This design was run with modified .lib files in place of the original ASAP7 PDK's. Gate delays, capacitances and power were changed (see the excerpt below), so these are not the results of the original ASAP7. The PDK's .lef, .gds and wire RC files are unchanged.

<file path="config.mk">
export PLATFORM = asap7
export DESIGN_NAME = wbm
export DESIGN_NICKNAME = d
export VERILOG_FILES = /design/src/rtl/ecap5_dproc_pkg.sv /design/src/rtl/wbm_lane_align.sv /design/src/rtl/wbm.sv
export SDC_FILE = /design/constraint.sdc
export NUM_CORES = 1
export LEC_CHECK = 0
export BUFFER_PORTS_ARGS = -buffer_cell BUFx2_ASAP7_75t_R
export CAP_MARGIN = 10
export CORE_MARGIN = 1.5
export CORE_UTILIZATION = 58
export CORNER = WC
export CTS_BUF_LIST = BUFx4_ASAP7_75t_R BUFx8_ASAP7_75t_R
export CTS_CLUSTER_DIAMETER = 8
export DETAILED_ROUTE_END_ITERATION = 10
export GPL_TIMING_DRIVEN = 1
export PLACE_DENSITY_LB_ADDON = 0.25
export SETUP_SLACK_MARGIN = 5.0
export SYNTH_ARGS = -nofsm -noshare
export SYNTH_HDL_FRONTEND = slang
export SYNTH_SLANG_ARGS = --single-unit
export WC_NLDM_LIB_FILES = /design/modified/asap7sc7p5t_AO_RVT_SS_nldm_211120.lib /design/modified/asap7sc7p5t_INVBUF_RVT_SS_nldm_220122.lib /design/modified/asap7sc7p5t_OA_RVT_SS_nldm_211120.lib /design/modified/asap7sc7p5t_SIMPLE_RVT_SS_nldm_211120.lib /design/modified/asap7sc7p5t_SEQ_RVT_SS_nldm_220123.lib
</file>
<file path="constraint.sdc">
# times in ps, capacitances in fF
create_clock -name clk_i -period 860 [get_ports clk_i]
set_clock_uncertainty 5 [all_clocks]
set_input_delay 172 -clock clk_i [delete_from_list [all_inputs] [get_ports clk_i]]
set_output_delay 172 -clock clk_i [all_outputs]
set_load 2 [all_outputs]
</file>
<file path="src/rtl/ecap5_dproc_pkg.sv">
// ============================================================================
//  Module      : ecap5_dproc_pkg
//  Description : Shared memory-size encodings, the write-back FSM state type
//                and the lane-offset helper used by the wbm stage.
//  Revision    : 1.0 - initial release
// ============================================================================
`default_nettype none

package ecap5_dproc_pkg;

  localparam logic [1:0] MEM_BYTE = 2'b00;
  localparam logic [1:0] MEM_HALF = 2'b01;
  localparam logic [1:0] MEM_WORD = 2'b10;

  typedef enum logic [1:0] {
    IDLE = 2'd0,
    MEM  = 2'd1,
    WB   = 2'd2
  } wbm_state_t;

  // Byte lane of the access; low address bits that cannot select a lane are dropped.
  function automatic logic [1:0] lane_offset(input logic [1:0] size, input logic [1:0] a);
    case (size)
      MEM_BYTE: return a;
      MEM_HALF: return {a[1], 1'b0};
      default:  return 2'b00;
    endcase
  endfunction

endpackage

`default_nettype wire

</file>
<file path="src/rtl/wbm_lane_align.sv">
// ============================================================================
//  Module      : wbm_lane_align
//  Description : Combinational byte-lane steering: store lane enables and data
//                shift, load data shift and sign/zero extension.
//  Revision    : 1.0 - initial release
// ============================================================================
`default_nettype none

module wbm_lane_align
  import ecap5_dproc_pkg::*;
(
  input  logic [1:0]  i_st_size,
  input  logic [1:0]  i_st_addr,
  input  logic [31:0] i_st_wdata,
  output logic [3:0]  o_st_sel,
  output logic [31:0] o_st_wdata,
  input  logic [1:0]  i_ld_size,
  input  logic [1:0]  i_ld_addr,
  input  logic        i_ld_unsigned,
  input  logic [31:0] i_rdata,
  output logic [31:0] o_ld_data
);

  logic [1:0]  w_st_lane;
  logic [1:0]  w_ld_lane;
  logic [31:0] w_ld_shift;
  logic        w_ld_sign;

  always_comb begin
    w_st_lane  = lane_offset(i_st_size, i_st_addr);
    o_st_wdata = i_st_wdata << {w_st_lane, 3'b000};
    case (i_st_size)
      MEM_BYTE: o_st_sel = 4'b0001 << w_st_lane;
      MEM_HALF: o_st_sel = 4'b0011 << w_st_lane;
      default:  o_st_sel = 4'b1111;
    endcase
  end

  always_comb begin
    w_ld_lane  = lane_offset(i_ld_size, i_ld_addr);
    w_ld_shift = i_rdata >> {w_ld_lane, 3'b000};
    w_ld_sign  = 1'b0;
    case (i_ld_size)
      MEM_BYTE: begin
        w_ld_sign = ~i_ld_unsigned & w_ld_shift[7];
        o_ld_data = {{24{w_ld_sign}}, w_ld_shift[7:0]};
      end
      MEM_HALF: begin
        w_ld_sign = ~i_ld_unsigned & w_ld_shift[15];
        o_ld_data = {{16{w_ld_sign}}, w_ld_shift[15:0]};
      end
      default:  o_ld_data = w_ld_shift;
    endcase
  end

endmodule

`default_nettype wire

</file>
<file path="src/rtl/wbm.sv">
// ============================================================================
//  Module      : wbm
//  Description : ECAP5-DPROC write-back/memory stage; one optional data-memory
//                access per transfer, then a register-file write.
//                Optional misalignment trap: ECAP5_DPROC_MISALIGN_CHECK_EN.
//  Revision    : 1.0 - initial release
// ============================================================================
`default_nettype none

module wbm
  import ecap5_dproc_pkg::*;
(
  input  logic        clk_i,
  input  logic        rst_i,
  input  logic        input_valid_i,
  output logic        input_ready_o,
  input  logic        result_write_i,
  input  logic [4:0]  result_addr_i,
  input  logic [31:0] result_i,
  input  logic        branch_i,
  input  logic [19:0] branch_offset_i,
  input  logic        mem_read_i,
  input  logic        mem_write_i,
  input  logic [1:0]  mem_size_i,
  input  logic        mem_unsigned_i,
  input  logic [31:0] mem_wdata_i,
  output logic        mem_req_o,
  output logic        mem_we_o,
  output logic [31:0] mem_addr_o,
  output logic [3:0]  mem_sel_o,
  output logic [31:0] mem_wdata_o,
  input  logic        mem_ack_i,
  input  logic [31:0] mem_rdata_i,
`ifdef ECAP5_DPROC_MISALIGN_CHECK_EN
  output logic        misaligned_o,
`endif
  output logic        reg_write_o,
  output logic [4:0]  reg_addr_o,
  output logic [31:0] reg_data_o,
  output logic        branch_o,
  output logic [19:0] branch_offset_o
);

  wbm_state_t  r_state;
  wbm_state_t  w_next_state;

  logic        r_is_load;
  logic        r_write;
  logic [1:0]  r_size;
  logic [1:0]  r_lane;
  logic        r_unsigned;

  logic        w_accept;
  logic        w_is_mem;
  logic        w_misaligned;
  logic        w_go_mem;
  logic [3:0]  w_st_sel;
  logic [31:0] w_st_wdata;
  logic [31:0] w_ld_data;

  assign input_ready_o = (r_state == IDLE);
  assign w_accept      = input_valid_i && input_ready_o;
  assign w_is_mem      = mem_read_i || mem_write_i;

`ifdef ECAP5_DPROC_MISALIGN_CHECK_EN
  assign w_misaligned  = ((mem_size_i == MEM_HALF) && result_i[0])
                      || (mem_size_i[1] && (result_i[1:0] != 2'b00));
`else
  assign w_misaligned  = 1'b0;
`endif

  assign w_go_mem = w_is_mem && !w_misaligned;

  wbm_lane_align u_lane_align (
    .i_st_size     (mem_size_i),
    .i_st_addr     (result_i[1:0]),
    .i_st_wdata    (mem_wdata_i),
    .o_st_sel      (w_st_sel),
    .o_st_wdata    (w_st_wdata),
    .i_ld_size     (r_size),
    .i_ld_addr     (r_lane),
    .i_ld_unsigned (r_unsigned),
    .i_rdata       (mem_rdata_i),
    .o_ld_data     (w_ld_data)
  );

  always_ff @(posedge clk_i or negedge rst_i) begin
    if (!rst_i) r_state <= IDLE;
    else        r_state <= w_next_state;
  end

  // A misaligned memory transfer stays in IDLE; only its trap pulse remains.
  always_comb begin
    w_next_state = r_state;
    case (r_state)
      IDLE: begin
        if (w_accept) begin
          if (w_go_mem)       w_next_state = MEM;
          else if (!w_is_mem) w_next_state = WB;
        end
      end
      MEM:     if (mem_ack_i) w_next_state = WB;
      WB:      w_next_state = IDLE;
      default: w_next_state = IDLE;
    endcase
  end

  always_ff @(posedge clk_i or negedge rst_i) begin
    if (!rst_i) begin
      r_is_load       <= 1'b0;
      r_write         <= 1'b0;
      r_size          <= MEM_BYTE;
      r_lane          <= 2'b00;
      r_unsigned      <= 1'b0;
      mem_req_o       <= 1'b0;
      mem_we_o        <= 1'b0;
      mem_addr_o      <= 32'd0;
      mem_sel_o       <= 4'd0;
      mem_wdata_o     <= 32'd0;
      reg_write_o     <= 1'b0;
      reg_addr_o      <= 5'd0;
      reg_data_o      <= 32'd0;
      branch_o        <= 1'b0;
      branch_offset_o <= 20'd0;
`ifdef ECAP5_DPROC_MISALIGN_CHECK_EN
      misaligned_o    <= 1'b0;
`endif
    end else begin
      branch_o    <= w_accept && branch_i;
      reg_write_o <= 1'b0;
`ifdef ECAP5_DPROC_MISALIGN_CHECK_EN
      misaligned_o <= w_accept && w_is_mem && w_misaligned;
`endif
      if (w_accept) begin
        branch_offset_o <= branch_offset_i;
        r_is_load       <= mem_read_i;
        r_write         <= result_write_i;
        r_size          <= mem_size_i;
        r_lane          <= result_i[1:0];
        r_unsigned      <= mem_unsigned_i;
        reg_addr_o      <= result_addr_i;
        if (w_go_mem) begin
          mem_req_o   <= 1'b1;
          mem_we_o    <= !mem_read_i;
          mem_addr_o  <= {result_i[31:2], 2'b00};
          mem_sel_o   <= w_st_sel;
          mem_wdata_o <= w_st_wdata;
        end else if (!w_is_mem) begin
          reg_write_o <= result_write_i && (result_addr_i != 5'd0);
          reg_data_o  <= result_i;
        end
      end
      if ((r_state == MEM) && mem_ack_i) begin
        mem_req_o   <= 1'b0;
        reg_write_o <= r_is_load && r_write && (reg_addr_o != 5'd0);
        if (r_is_load) reg_data_o <= w_ld_data;
      end
    end
  end

endmodule

`default_nettype wire
</file>
<file path="asap7_excerpts/config.mk">
# Excerpt of asap7/config.mk
# The design's config.mk overrides what is set with ?=.
export DONT_USE_CELLS          = *x1p*_ASAP7* *xp*_ASAP7*
export DONT_USE_CELLS          += SDF* ICG*
export IO_PLACER_H             ?= M4
export IO_PLACER_V             ?= M5
export MIN_ROUTING_LAYER       ?= M2
export MIN_CLK_ROUTING_LAYER   ?= M4
export MAX_ROUTING_LAYER       ?= M7
</file>
<file path="asap7_excerpts/tech.lef">
# Excerpt of asap7/lef/asap7_tech_1x_201209.lef
LAYER M2
  TYPE ROUTING ;
  DIRECTION HORIZONTAL ;
  WIDTH 0.018 ;
  PITCH 0.045 0.036 ;
END M2
LAYER M3
  TYPE ROUTING ;
  DIRECTION VERTICAL ;
  PITCH 0.036 ;
  WIDTH 0.018 ;
END M3
LAYER M4
  TYPE ROUTING ;
  DIRECTION HORIZONTAL ;
  PITCH 0.048 ;
  WIDTH 0.024 ;
END M4
LAYER M5
  TYPE ROUTING ;
  DIRECTION VERTICAL ;
  PITCH 0.048 ;
  WIDTH 0.024 ;
END M5
LAYER M6
  TYPE ROUTING ;
  DIRECTION HORIZONTAL ;
  PITCH 0.064 ;
  WIDTH 0.032 ;
END M6
LAYER M7
  TYPE ROUTING ;
  DIRECTION VERTICAL ;
  PITCH 0.064 ;
  WIDTH 0.032 ;
  TYPE ROUTING ;
  DIRECTION VERTICAL ;
END M7
# Excerpt of asap7/lef/asap7sc7p5t_28_R_1x_220121a.lef
SITE asap7sc7p5t
  CLASS CORE ;
  SIZE 0.054 BY 0.270 ;
END asap7sc7p5t
</file>
<file path="asap7_excerpts/setRC.tcl">
# Excerpt of asap7/setRC.tcl
# Resistance in kohm and capacitance in fF, per um of wire. Final timing uses extracted values instead.
set_layer_rc -layer M2 -resistance 4.62311E-02 -capacitance 1.84542E-01
set_layer_rc -layer M3 -resistance 3.63251E-02 -capacitance 1.53955E-01
set_layer_rc -layer M4 -resistance 2.03083E-02 -capacitance 1.89434E-01
set_layer_rc -layer M5 -resistance 1.93005E-02 -capacitance 1.71593E-01
set_layer_rc -layer M6 -resistance 1.18619E-02 -capacitance 1.76146E-01
set_layer_rc -layer M7 -resistance 1.25311E-02 -capacitance 1.47030E-01
set_wire_rc -signal -resistance 3.23151E-02 -capacitance 1.73323E-01
set_wire_rc -clock -resistance 5.13971E-02 -capacitance 1.44549E-01
</file>
<file path="asap7_excerpts/modified/cells.lib">
/* modified .lib: these are not the original PDK's values */
/* Excerpt of the modified library that the flow read. Cells: for some kinds of gate, the type with
   the most total area after synthesis. It also covers part of the worst setup path after synthesis.
   Delay tables are given for some arcs of that path, cut to the rows and columns near its slews and
   loads. The other tables are samples, cut to their first index points. All files have the units
   and conditions of the first. Other cells, attributes and tables are omitted. */
/* /design/modified/asap7sc7p5t_AO_RVT_SS_nldm_211120.lib (modified) */
library (asap7sc7p5t_AO_RVT_SS_nldm_211120) {
  delay_model : table_lookup;
  capacitive_load_unit (1,ff);
  leakage_power_unit : "1pW";
  time_unit : "1ps";
  voltage_unit : "1V";
  nom_voltage : 0.63;
  lu_table_template (delay_template_7x7_x1) {
    variable_1 : input_net_transition;
    variable_2 : total_output_net_capacitance;
  }
  power_lut_template (power_template_7x7_x1) {
    variable_1 : input_transition_time;
    variable_2 : total_output_net_capacitance;
  }
  cell (AO21x1_ASAP7_75t_R) {
    area : 0.08748;
    leakage_power () {
      value : 2536.96;
    }
    pin (Y) {
      direction : output;
      function : "(A1 * A2) + (B)";
      internal_power () {
        related_pin : "B";
        when : "(!A1 * !A2)";
        rise_power (power_template_7x7_x1) {
          index_1 ("5, 10");
          index_2 ("0.72, 1.44");
          values ( \
            "0.0635769, 0.0656625", \
            "0.0617353, 0.0639016" \
          );
        }
      }
    }
    pin (A1) {
      direction : input;
      capacitance : 0.509361;
    }
    pin (A2) {
      direction : input;
      capacitance : 0.522969;
    }
    pin (B) {
      direction : input;
      capacitance : 0.52385;
    }
  }
  cell (AO21x2_ASAP7_75t_R) {
    area : 0.10206;
    pin (Y) {
      direction : output;
      function : "(A1 * A2) + (B)";
      timing () {
        related_pin : "A2";
        timing_sense : positive_unate;
        timing_type : combinational;
        cell_rise (delay_template_7x7_x1) {
          index_1 ("5, 10, 20, 40");
          index_2 ("1.44, 2.88");
          values ( \
            "22.5272, 26.962", \
            "23.764, 28.2312", \
            "26.2721, 30.6799", \
            "31.1325, 35.5207" \
          );
        }
      }
    }
    pin (A1) {
      direction : input;
      capacitance : 0.509803;
    }
    pin (A2) {
      direction : input;
      capacitance : 0.524389;
    }
    pin (B) {
      direction : input;
      capacitance : 0.524985;
    }
  }
}
/* /design/modified/asap7sc7p5t_INVBUF_RVT_SS_nldm_220122.lib (modified) */
library (asap7sc7p5t_INVBUF_RVT_SS_nldm_211120) {
  lu_table_template (delay_template_7x7_x1) {
    variable_1 : input_net_transition;
    variable_2 : total_output_net_capacitance;
  }
  cell (BUFx2_ASAP7_75t_R) {
    area : 0.0729;
    leakage_power () {
      value : 4601.6;
    }
    pin (Y) {
      direction : output;
      function : "A";
    }
    pin (A) {
      direction : input;
      capacitance : 0.64832;
    }
  }
  cell (BUFx4f_ASAP7_75t_R) {
    area : 0.11664;
    pin (Y) {
      direction : output;
      function : "A";
      timing () {
        related_pin : "A";
        timing_sense : positive_unate;
        timing_type : combinational;
        cell_fall (delay_template_7x7_x1) {
          index_1 ("20, 40, 80, 160");
          index_2 ("5.76, 11.52");
          values ( \
            "36.3708, 44.2624", \
            "43.4251, 51.3109", \
            "54.3092, 62.4608", \
            "68.6611, 77.3479" \
          );
        }
      }
    }
    pin (A) {
      direction : input;
      capacitance : 1.21422;
    }
  }
  cell (INVx1_ASAP7_75t_R) {
    area : 0.04374;
    leakage_power () {
      value : 1138.52;
    }
    pin (Y) {
      direction : output;
      function : "!A";
    }
    pin (A) {
      direction : input;
      capacitance : 0.671369;
    }
  }
  cell (INVx4_ASAP7_75t_R) {
    area : 0.08748;
    pin (Y) {
      direction : output;
      function : "!A";
      timing () {
        related_pin : "A";
        timing_sense : negative_unate;
        timing_type : combinational;
        cell_fall (delay_template_7x7_x1) {
          index_1 ("20, 40, 80");
          index_2 ("2.88, 5.76");
          values ( \
            "9.56137, 12.653", \
            "12.8838, 17.2399", \
            "17.3768, 23.4388" \
          );
        }
      }
    }
    pin (A) {
      direction : input;
      capacitance : 2.51829;
    }
  }
}
/* /design/modified/asap7sc7p5t_OA_RVT_SS_nldm_211120.lib (modified) */
library (asap7sc7p5t_OA_RVT_SS_nldm_211120) {
  lu_table_template (delay_template_7x7_x1) {
    variable_1 : input_net_transition;
    variable_2 : total_output_net_capacitance;
  }
  cell (OA211x2_ASAP7_75t_R) {
    area : 0.11664;
    pin (Y) {
      direction : output;
      function : "(A1 * B * C) + (A2 * B * C)";
      timing () {
        related_pin : "A2";
        timing_sense : positive_unate;
        timing_type : combinational;
        cell_rise (delay_template_7x7_x1) {
          index_1 ("40, 80");
          index_2 ("1.44, 2.88, 5.76");
          values ( \
            "56.9095, 64.5938, 77.5435", \
            "69.4216, 77.2713, 90.2732" \
          );
        }
      }
    }
    pin (A1) {
      direction : input;
      capacitance : 0.515871;
    }
    pin (A2) {
      direction : input;
      capacitance : 0.548799;
    }
    pin (B) {
      direction : input;
      capacitance : 0.416034;
    }
    pin (C) {
      direction : input;
      capacitance : 0.427678;
    }
  }
  cell (OA21x2_ASAP7_75t_R) {
    area : 0.10206;
    leakage_power () {
      value : 3843.35;
    }
    pin (Y) {
      direction : output;
      function : "(A1 * B) + (A2 * B)";
    }
    pin (A1) {
      direction : input;
      capacitance : 0.584826;
    }
    pin (A2) {
      direction : input;
      capacitance : 0.618933;
    }
    pin (B) {
      direction : input;
      capacitance : 0.606033;
    }
  }
}
/* /design/modified/asap7sc7p5t_SIMPLE_RVT_SS_nldm_211120.lib (modified) */
library (asap7sc7p5t_SIMPLE_RVT_SS_nldm_211120) {
  lu_table_template (delay_template_7x7_x1) {
    variable_1 : input_net_transition;
    variable_2 : total_output_net_capacitance;
  }
  power_lut_template (power_template_7x7_x1) {
    variable_1 : input_transition_time;
    variable_2 : total_output_net_capacitance;
  }
  cell (AND2x2_ASAP7_75t_R) {
    area : 0.08748;
    leakage_power () {
      value : 3094.09;
    }
    pin (Y) {
      direction : output;
      function : "(A * B)";
      timing () {
        related_pin : "A";
        timing_sense : positive_unate;
        timing_type : combinational;
        cell_rise (delay_template_7x7_x1) {
          index_1 ("5, 10");
          index_2 ("1.44, 2.88");
          values ( \
            "31.4481, 37.7538", \
            "33.0328, 39.3354" \
          );
        }
      }
      internal_power () {
        related_pin : "B";
        rise_power (power_template_7x7_x1) {
          index_1 ("5, 10, 20");
          index_2 ("1.44, 2.88, 5.76");
          values ( \
            "0.136071, 0.142, 0.147266", \
            "0.134407, 0.139943, 0.145353", \
            "0.130927, 0.136054, 0.141162" \
          );
        }
      }
    }
    pin (A) {
      direction : input;
      capacitance : 0.54147;
    }
    pin (B) {
      direction : input;
      capacitance : 0.593369;
    }
  }
  cell (NAND2x1_ASAP7_75t_R) {
    area : 0.08748;
    leakage_power () {
      value : 1468.66;
    }
    pin (Y) {
      direction : output;
      function : "(!A) + (!B)";
    }
    pin (A) {
      direction : input;
      capacitance : 1.18387;
    }
    pin (B) {
      direction : input;
      capacitance : 1.18329;
    }
  }
  cell (NAND2x2_ASAP7_75t_R) {
    area : 0.1458;
    pin (Y) {
      direction : output;
      function : "(!A) + (!B)";
      timing () {
        related_pin : "B";
        timing_sense : negative_unate;
        timing_type : combinational;
        cell_rise (delay_template_7x7_x1) {
          index_1 ("20, 40, 80");
          index_2 ("2.88, 5.76");
          values ( \
            "24.2957, 34.6634", \
            "31.9437, 42.6436", \
            "42.6618, 57.074" \
          );
        }
      }
    }
    pin (A) {
      direction : input;
      capacitance : 2.29276;
    }
    pin (B) {
      direction : input;
      capacitance : 2.44602;
    }
  }
  cell (NOR2x1_ASAP7_75t_R) {
    area : 0.08748;
    leakage_power () {
      value : 2191.1;
    }
    pin (Y) {
      direction : output;
      function : "(!A * !B)";
      timing () {
        related_pin : "A";
        timing_sense : negative_unate;
        timing_type : combinational;
        cell_rise (delay_template_7x7_x1) {
          index_1 ("5, 10, 20");
          index_2 ("0.72, 1.44");
          values ( \
            "12.5502, 16.7353", \
            "14.0191, 18.2353", \
            "16.562, 20.8096" \
          );
        }
      }
    }
    pin (A) {
      direction : input;
      capacitance : 1.15645;
    }
    pin (B) {
      direction : input;
      capacitance : 1.17545;
    }
  }
  cell (OR2x2_ASAP7_75t_R) {
    area : 0.08748;
    leakage_power () {
      value : 3543.49;
    }
    pin (Y) {
      direction : output;
      function : "(A) + (B)";
    }
    pin (A) {
      direction : input;
      capacitance : 0.596023;
    }
    pin (B) {
      direction : input;
      capacitance : 0.613394;
    }
  }
  cell (OR3x2_ASAP7_75t_R) {
    area : 0.10206;
    pin (Y) {
      direction : output;
      function : "(A) + (B) + (C)";
      timing () {
        related_pin : "C";
        timing_sense : positive_unate;
        timing_type : combinational;
        cell_fall (delay_template_7x7_x1) {
          index_1 ("5, 10, 20");
          index_2 ("2.88, 5.76, 11.52");
          values ( \
            "65.5323, 76.447, 94.5302", \
            "66.8232, 77.75, 95.8285", \
            "68.915, 79.9049, 97.9623" \
          );
        }
      }
    }
    pin (A) {
      direction : input;
      capacitance : 0.692672;
    }
    pin (B) {
      direction : input;
      capacitance : 0.641038;
    }
    pin (C) {
      direction : input;
      capacitance : 0.678253;
    }
  }
  cell (TIEHIx1_ASAP7_75t_R) {
    area : 0.04374;
    leakage_power () {
      value : 2.16676;
    }
    pin (H) {
      direction : output;
      function : "1";
    }
  }
}
/* /design/modified/asap7sc7p5t_SEQ_RVT_SS_nldm_220123.lib (modified) */
library (asap7sc7p5t_SEQ_RVT_SS_nldm_220123) {
  lu_table_template (delay_template_7x7) {
    variable_1 : input_net_transition;
    variable_2 : total_output_net_capacitance;
  }
  power_lut_template (passive_power_template_7x1) {
    variable_1 : input_transition_time;
  }
  cell (DFFASRHQNx1_ASAP7_75t_R) {
    area : 0.37908;
    leakage_power () {
      value : 5486.01;
    }
    pin (QN) {
      direction : output;
      function : "IQN";
      timing () {
        related_pin : "CLK";
        timing_sense : non_unate;
        timing_type : rising_edge;
        cell_rise (delay_template_7x7) {
          index_1 ("5, 10, 20");
          index_2 ("0.72, 1.44");
          values ( \
            "69.3782, 76.8585", \
            "71.0729, 78.5667", \
            "74.4937, 81.9947" \
          );
        }
      }
    }
    pin (CLK) {
      direction : input;
      capacitance : 0.407943;
      internal_power () {
        when : "(!D * !RESETN * !SETN * !QN)";
        rise_power (passive_power_template_7x1) {
          index_1 ("5, 10, 20");
          values ( \
            "0.265335, 0.26337, 0.260258" \
          );
        }
      }
    }
    pin (D) {
      direction : input;
      capacitance : 0.496142;
    }
    pin (RESETN) {
      direction : input;
      capacitance : 0.661783;
    }
    pin (SETN) {
      direction : input;
      capacitance : 0.964825;
    }
    ff (IQN,IQNN) {
      clear : "!SETN";
      clocked_on : "CLK";
      next_state : "!D";
      preset : "!RESETN";
    }
  }
}
</file>
# results with the modified .lib
Use of the excerpt's cells after synthesis
{"cell": "DFFASRHQNx1", "n": 136, "area_um2": 51.555}
{"cell": "AO21x1", "n": 116, "area_um2": 10.148}
{"cell": "AND2x2", "n": 96, "area_um2": 8.398}
{"cell": "INVx1", "n": 135, "area_um2": 5.905}
{"cell": "OA21x2", "n": 42, "area_um2": 4.287}
{"cell": "BUFx2", "n": 40, "area_um2": 2.916}
{"cell": "OR2x2", "n": 31, "area_um2": 2.712}
{"cell": "OA211x2", "n": 23, "area_um2": 2.683}
{"cell": "NAND2x1", "n": 11, "area_um2": 0.962}
{"cell": "NOR2x1", "n": 6, "area_um2": 0.525}
{"cell": "NAND2x2", "n": 2, "area_um2": 0.292}
{"cell": "AO21x2", "n": 2, "area_um2": 0.204}
{"cell": "OR3x2", "n": 2, "area_um2": 0.204}
{"cell": "BUFx4f", "n": 1, "area_um2": 0.117}
{"cell": "INVx4", "n": 1, "area_um2": 0.087}
{"cell": "TIEHIx1", "n": 1, "area_um2": 0.044}
{"cell": "types not in the excerpt (19)", "n": 130, "area_um2": 15.047}
{"cell": "total", "n": 775, "area_um2": 106.084}

Cell delays on the worst setup path before layout
No wires, ideal clock.
{"block": "synth_launch", "kind": "input to register", "input_arrival_ps": 172.0}
{"cell": "BUFx6f", "pins": "A to Y", "edges": "rise to rise", "input_slew_ps": 0.0, "load_fF": 8.08, "arc_delay_ps": 25.3, "out_arrival_ps": 197.3}
{"cell": "INVx4", "pins": "A to Y", "edges": "rise to fall", "input_slew_ps": 25.5, "load_fF": 3.22, "arc_delay_ps": 10.9, "out_arrival_ps": 208.2}
{"cell": "OR3x2", "pins": "C to Y", "edges": "fall to fall", "input_slew_ps": 10.8, "load_fF": 6.46, "arc_delay_ps": 80.1, "out_arrival_ps": 288.3}
{"cell": "BUFx4f", "pins": "A to Y", "edges": "fall to fall", "input_slew_ps": 52.3, "load_fF": 7.15, "arc_delay_ps": 48.7, "out_arrival_ps": 337.0}
{"cell": "NAND2x2", "pins": "B to Y", "edges": "fall to rise", "input_slew_ps": 26.3, "load_fF": 3.84, "arc_delay_ps": 30.2, "out_arrival_ps": 367.2}
{"cell": "OA211x2", "pins": "A2 to Y", "edges": "rise to rise", "input_slew_ps": 54.2, "load_fF": 0.52, "arc_delay_ps": 56.4, "out_arrival_ps": 423.6}
{"cell": "AO21x2", "pins": "A2 to Y", "edges": "rise to rise", "input_slew_ps": 19.9, "load_fF": 0.50, "arc_delay_ps": 23.4, "out_arrival_ps": 447.0}
{"block": "synth_path_end", "t_arrival_ps": 447.0, "t_required_ps": 824.6, "setup_slack_ps": 377.6}

# results with the modified .lib
==> reports/metrics.cfg <==
[yosys]
synth_comb_area_leader=compound AO/OA/AOI/OAI gates
syn_inst=775
ys_async_sr_fraction=1.000
synth_flop_cell=DFFASRHQNx1
yosysSeqAreaShare=0.4860
synth_warnings=1
synth.area.top_cells=DFFASRHQNx1, AO21x1, AND2x2
synthXorXnorAreaFrac=0
yosysTopAreaCell=DFFASRHQNx1
yosys.area.top_type_share=0.4860
syn_area_um2=106.1
avgSynthCellArea_um2=0.1369
synth_adder_area_share=0
synth-seq-cells=136
synth.distinct_cells=35
synthSimpleGateAreaFrac=0.1758
synth_compound_area_frac=0.2408

[placed_design]
dpl_cell_area_um2=130.4
gp_congestion=0.5849
place_hpwl_um=2095
portBuffers=259

[cells_and_area]
diodes=0
area_growth_pct=26.54
fin_area_um2=134.2
drive_above_1_share=0.4517
fill_cells=999
layout.nets=1279

[clocking]
postCtsSetupBuffers=0
cts-buffers-inserted=17
cts_hold_buf=0
cts_buffer_depth=2
cts_tree=built
root_buffer=BUFx4
clk_pin_slew_ps=25
cts.sinks=136
clkLatencyLatePin_ps=125
cts-htree-levels=4
ctsResizeCount=0

[timing]
hold_viol=0
fin_setup_tns_ps=0
rsz0062_at_grt=no
clock.fmax_mhz=1638
layout_min_cycle_time_ps=610.5
slew_headroom=0.2314
slew_viol_final=0
setup-violations-final=0
tightest_slew_ps=246.0
min_period_over_period=0.7098

[route]
post_drt_wl_per_cell_um=2.148
first_pass_iters=4
antenna_left=0
viasPerCell=6.827
routed_wl_um=2702
drt_iter0_drc=166
dr_total_vias=8588
drc_errors=0

[global_route]
grt_use_m4=0.05517
grt_usage=0.1191
grt_pass1_vias=7907
grt_start_max_net_pins=71
grtUsagem3=0.2124
grt_busiest_layer=M2
use_m2=0.2659
grt_pass1_wl_um=4076
grt-ovfl-total=0

[run]
maxCapViolations=0

[power]
p_per_area_nw_per_um2=5853
power.internal_w=0.0005292
power.leakage_nw=2235
total_power_w=0.0007857
switching_power_w=0.0002543
sw_frac_of_total=0.3236
clock_power_share=0.165
p_seq_frac=0.395
peakVddDrop_uv=1760
power_frac_comb=0.441

[floorplanning]
dieArea_um2=273.0
fp.dieW_um=16.52
initial_core_util=0.5940
core_area_um2=178.6
io_pins=262
placementRows=49
die_y_um=16.52

[worst_setup_path]
path_class=flip-flop to flip-flop
required_ps=949
crit_path_top_delay_cell=AND3x2
cp_max_fo=22
worst_setup_path_start_kind=flip-flop
endpoint_kind=flip-flop
cp_num_buf_inv=1
cp_top_family=simple AND/OR/NAND/NOR gates
path_cells=AND3x1 > AND3x2 > BUFx3 > AND2x2 > AO21x1 > OA22x2
slowest_delay_ps=132
cp.arrival_ps=699

[run_status]
outcome=completed

[min_path]
hold_class=primary input to flip-flop

[cell type report]
| cell class | instances | area, µm² | area share |
|---|---|---|---|
| flip-flops and latches | 136 | 51.55 | 0.3841 |
| multi-input cells | 449 | 44.21 | 0.3293 |
| repair buffers | 268 | 19.65 | 0.1464 |
| inverters | 137 | 6.051 | 0.04507 |
| tie cells | 138 | 6.036 | 0.04497 |
| clock buffers | 17 | 2.901 | 0.02161 |
| well taps | 98 | 2.858 | 0.02129 |
| clock inverters | 15 | 0.9769 | 0.007277 |
[synthesized netlist by cell type, types with 2 or more instances]
library cell	instances
DFFASRHQNx1	136
OR3x2	2
INVx1	135
AO21x2	2
AND2x2	96
AND3x1	26
AND4x1	17
OR3x1	12
OA22x2	24
OA21x2	42
BUFx6f	5
AOI21x1	8
NAND2x1	11
NOR2x1	6
OA211x2	23
AO22x1	8
OAI21x1	6
BUFx3	5
NAND2x2	2
AO21x1	116
OR2x2	31
AO221x1	10
BUFx2	40
[per-stage QoR]
| step | util | setup WS, ps | cells | hold slack [ps] |
|---|---|---|---|---|
| after global placement | 0.7299 | 188.9 | 1226 | 80.43 |
| final | 0.7516 | 249.5 | 1258 | 65.62 |
| after detailed placement | 0.7299 | 177.5 | 1226 | 80.81 |
| after floorplan | - | 377.6 | 911 | 82.53 |
| after CTS | 0.7516 | 257.4 | 1258 | 63.19 |
| after global routing | 0.7516 | 230.5 | 1258 | 59.65 |
[per-layer routing]
layer	vias up	share of wire	routed length, µm
M1	3156	-	-
M2	4500	0.32	870
M3	760	0.43	1166
M4	172	0.17	452
M5	0	0.078	212
M6	0	0	0
M7	-	0	0
[sequential cells by signal, summed over array words and instances (netlist names)]
signal	flops
r_write	1
branch_o	1
branch_offset_o	20
mem_wdata_o	32
mem_we_o	1
reg_write_o	1
r_unsigned	1
r_lane	2
mem_req_o	1
mem_sel_o	4
reg_data_o	32
mem_addr_o	30
reg_addr_o	5
r_is_load	1
r_size	2
r_state	2
[kinds of logic after synthesis]
kind of cell,after synthesis
AOI/OAI and AO/OA,242
and+or+nand+nor,207
buffers and inverters,188
DFF,136
other,2
[path summary, 6_finish.rpt]
| kind | cells after the start | from | slack (ps) | endpoint |
|---|---|---|---|---|
| min in group asynchronous | 1 | rst_i | 71 | branch_offset_o[16]$_DFFE_PN0P_ |
| worst min register to register | 2 | mem_addr_o[24]$_DFFE_PN0P_ | 80 | mem_addr_o[24]$_DFFE_PN0P_ |
| worst min-delay path | 2 | mem_unsigned_i | 66 | r_unsigned$_DFFE_PN0P_ |
| max in group asynchronous | 2 | rst_i | 564 | mem_wdata_o[31]$_DFFE_PN0P_ |
| worst max register to register | 6 | r_state[1]$_DFFE_PN0P_ | 250 | reg_data_o[25]$_DFF_PN0_ |
| worst max-delay path | 6 | r_state[1]$_DFFE_PN0P_ | 250 | reg_data_o[25]$_DFF_PN0_ |
[power by group through the flow]
stage	Sequential (W)	Clock [W]	Combinational (W)
floorplan	0.000311	0	0.000233
global placement	0.000313	0	0.000344
detailed placement	0.000314	0	0.000347
CTS	0.000310	0.000130	0.000349
global route	0.000313	0.000135	0.000364
finish	0.000310	0.000129	0.000346
[placed cells by master (no fill, tap or decap), drive strengths merged]
master	netlist	final
BUF	51	285
INV	137	152
DFFASRHQN	136	136
TIEHI	1	136
AO21	118	118
AND2	96	96
OA21	42	42
OR2	31	31
AND3	27	27
OA22	24	24
OA211	23	23
AND4	17	17
OR3	14	14
NAND2	13	13
AO221	10	10
AO22	8	8
AOI21	8	8
NOR2	6	6
OAI21	6	6
TIELO	1	2
OA221	1	1
AO211	1	1
NAND3	1	1
OR5	1	1
AND5	1	1
AO32	1	1
(Power assumes the default switching activity.)
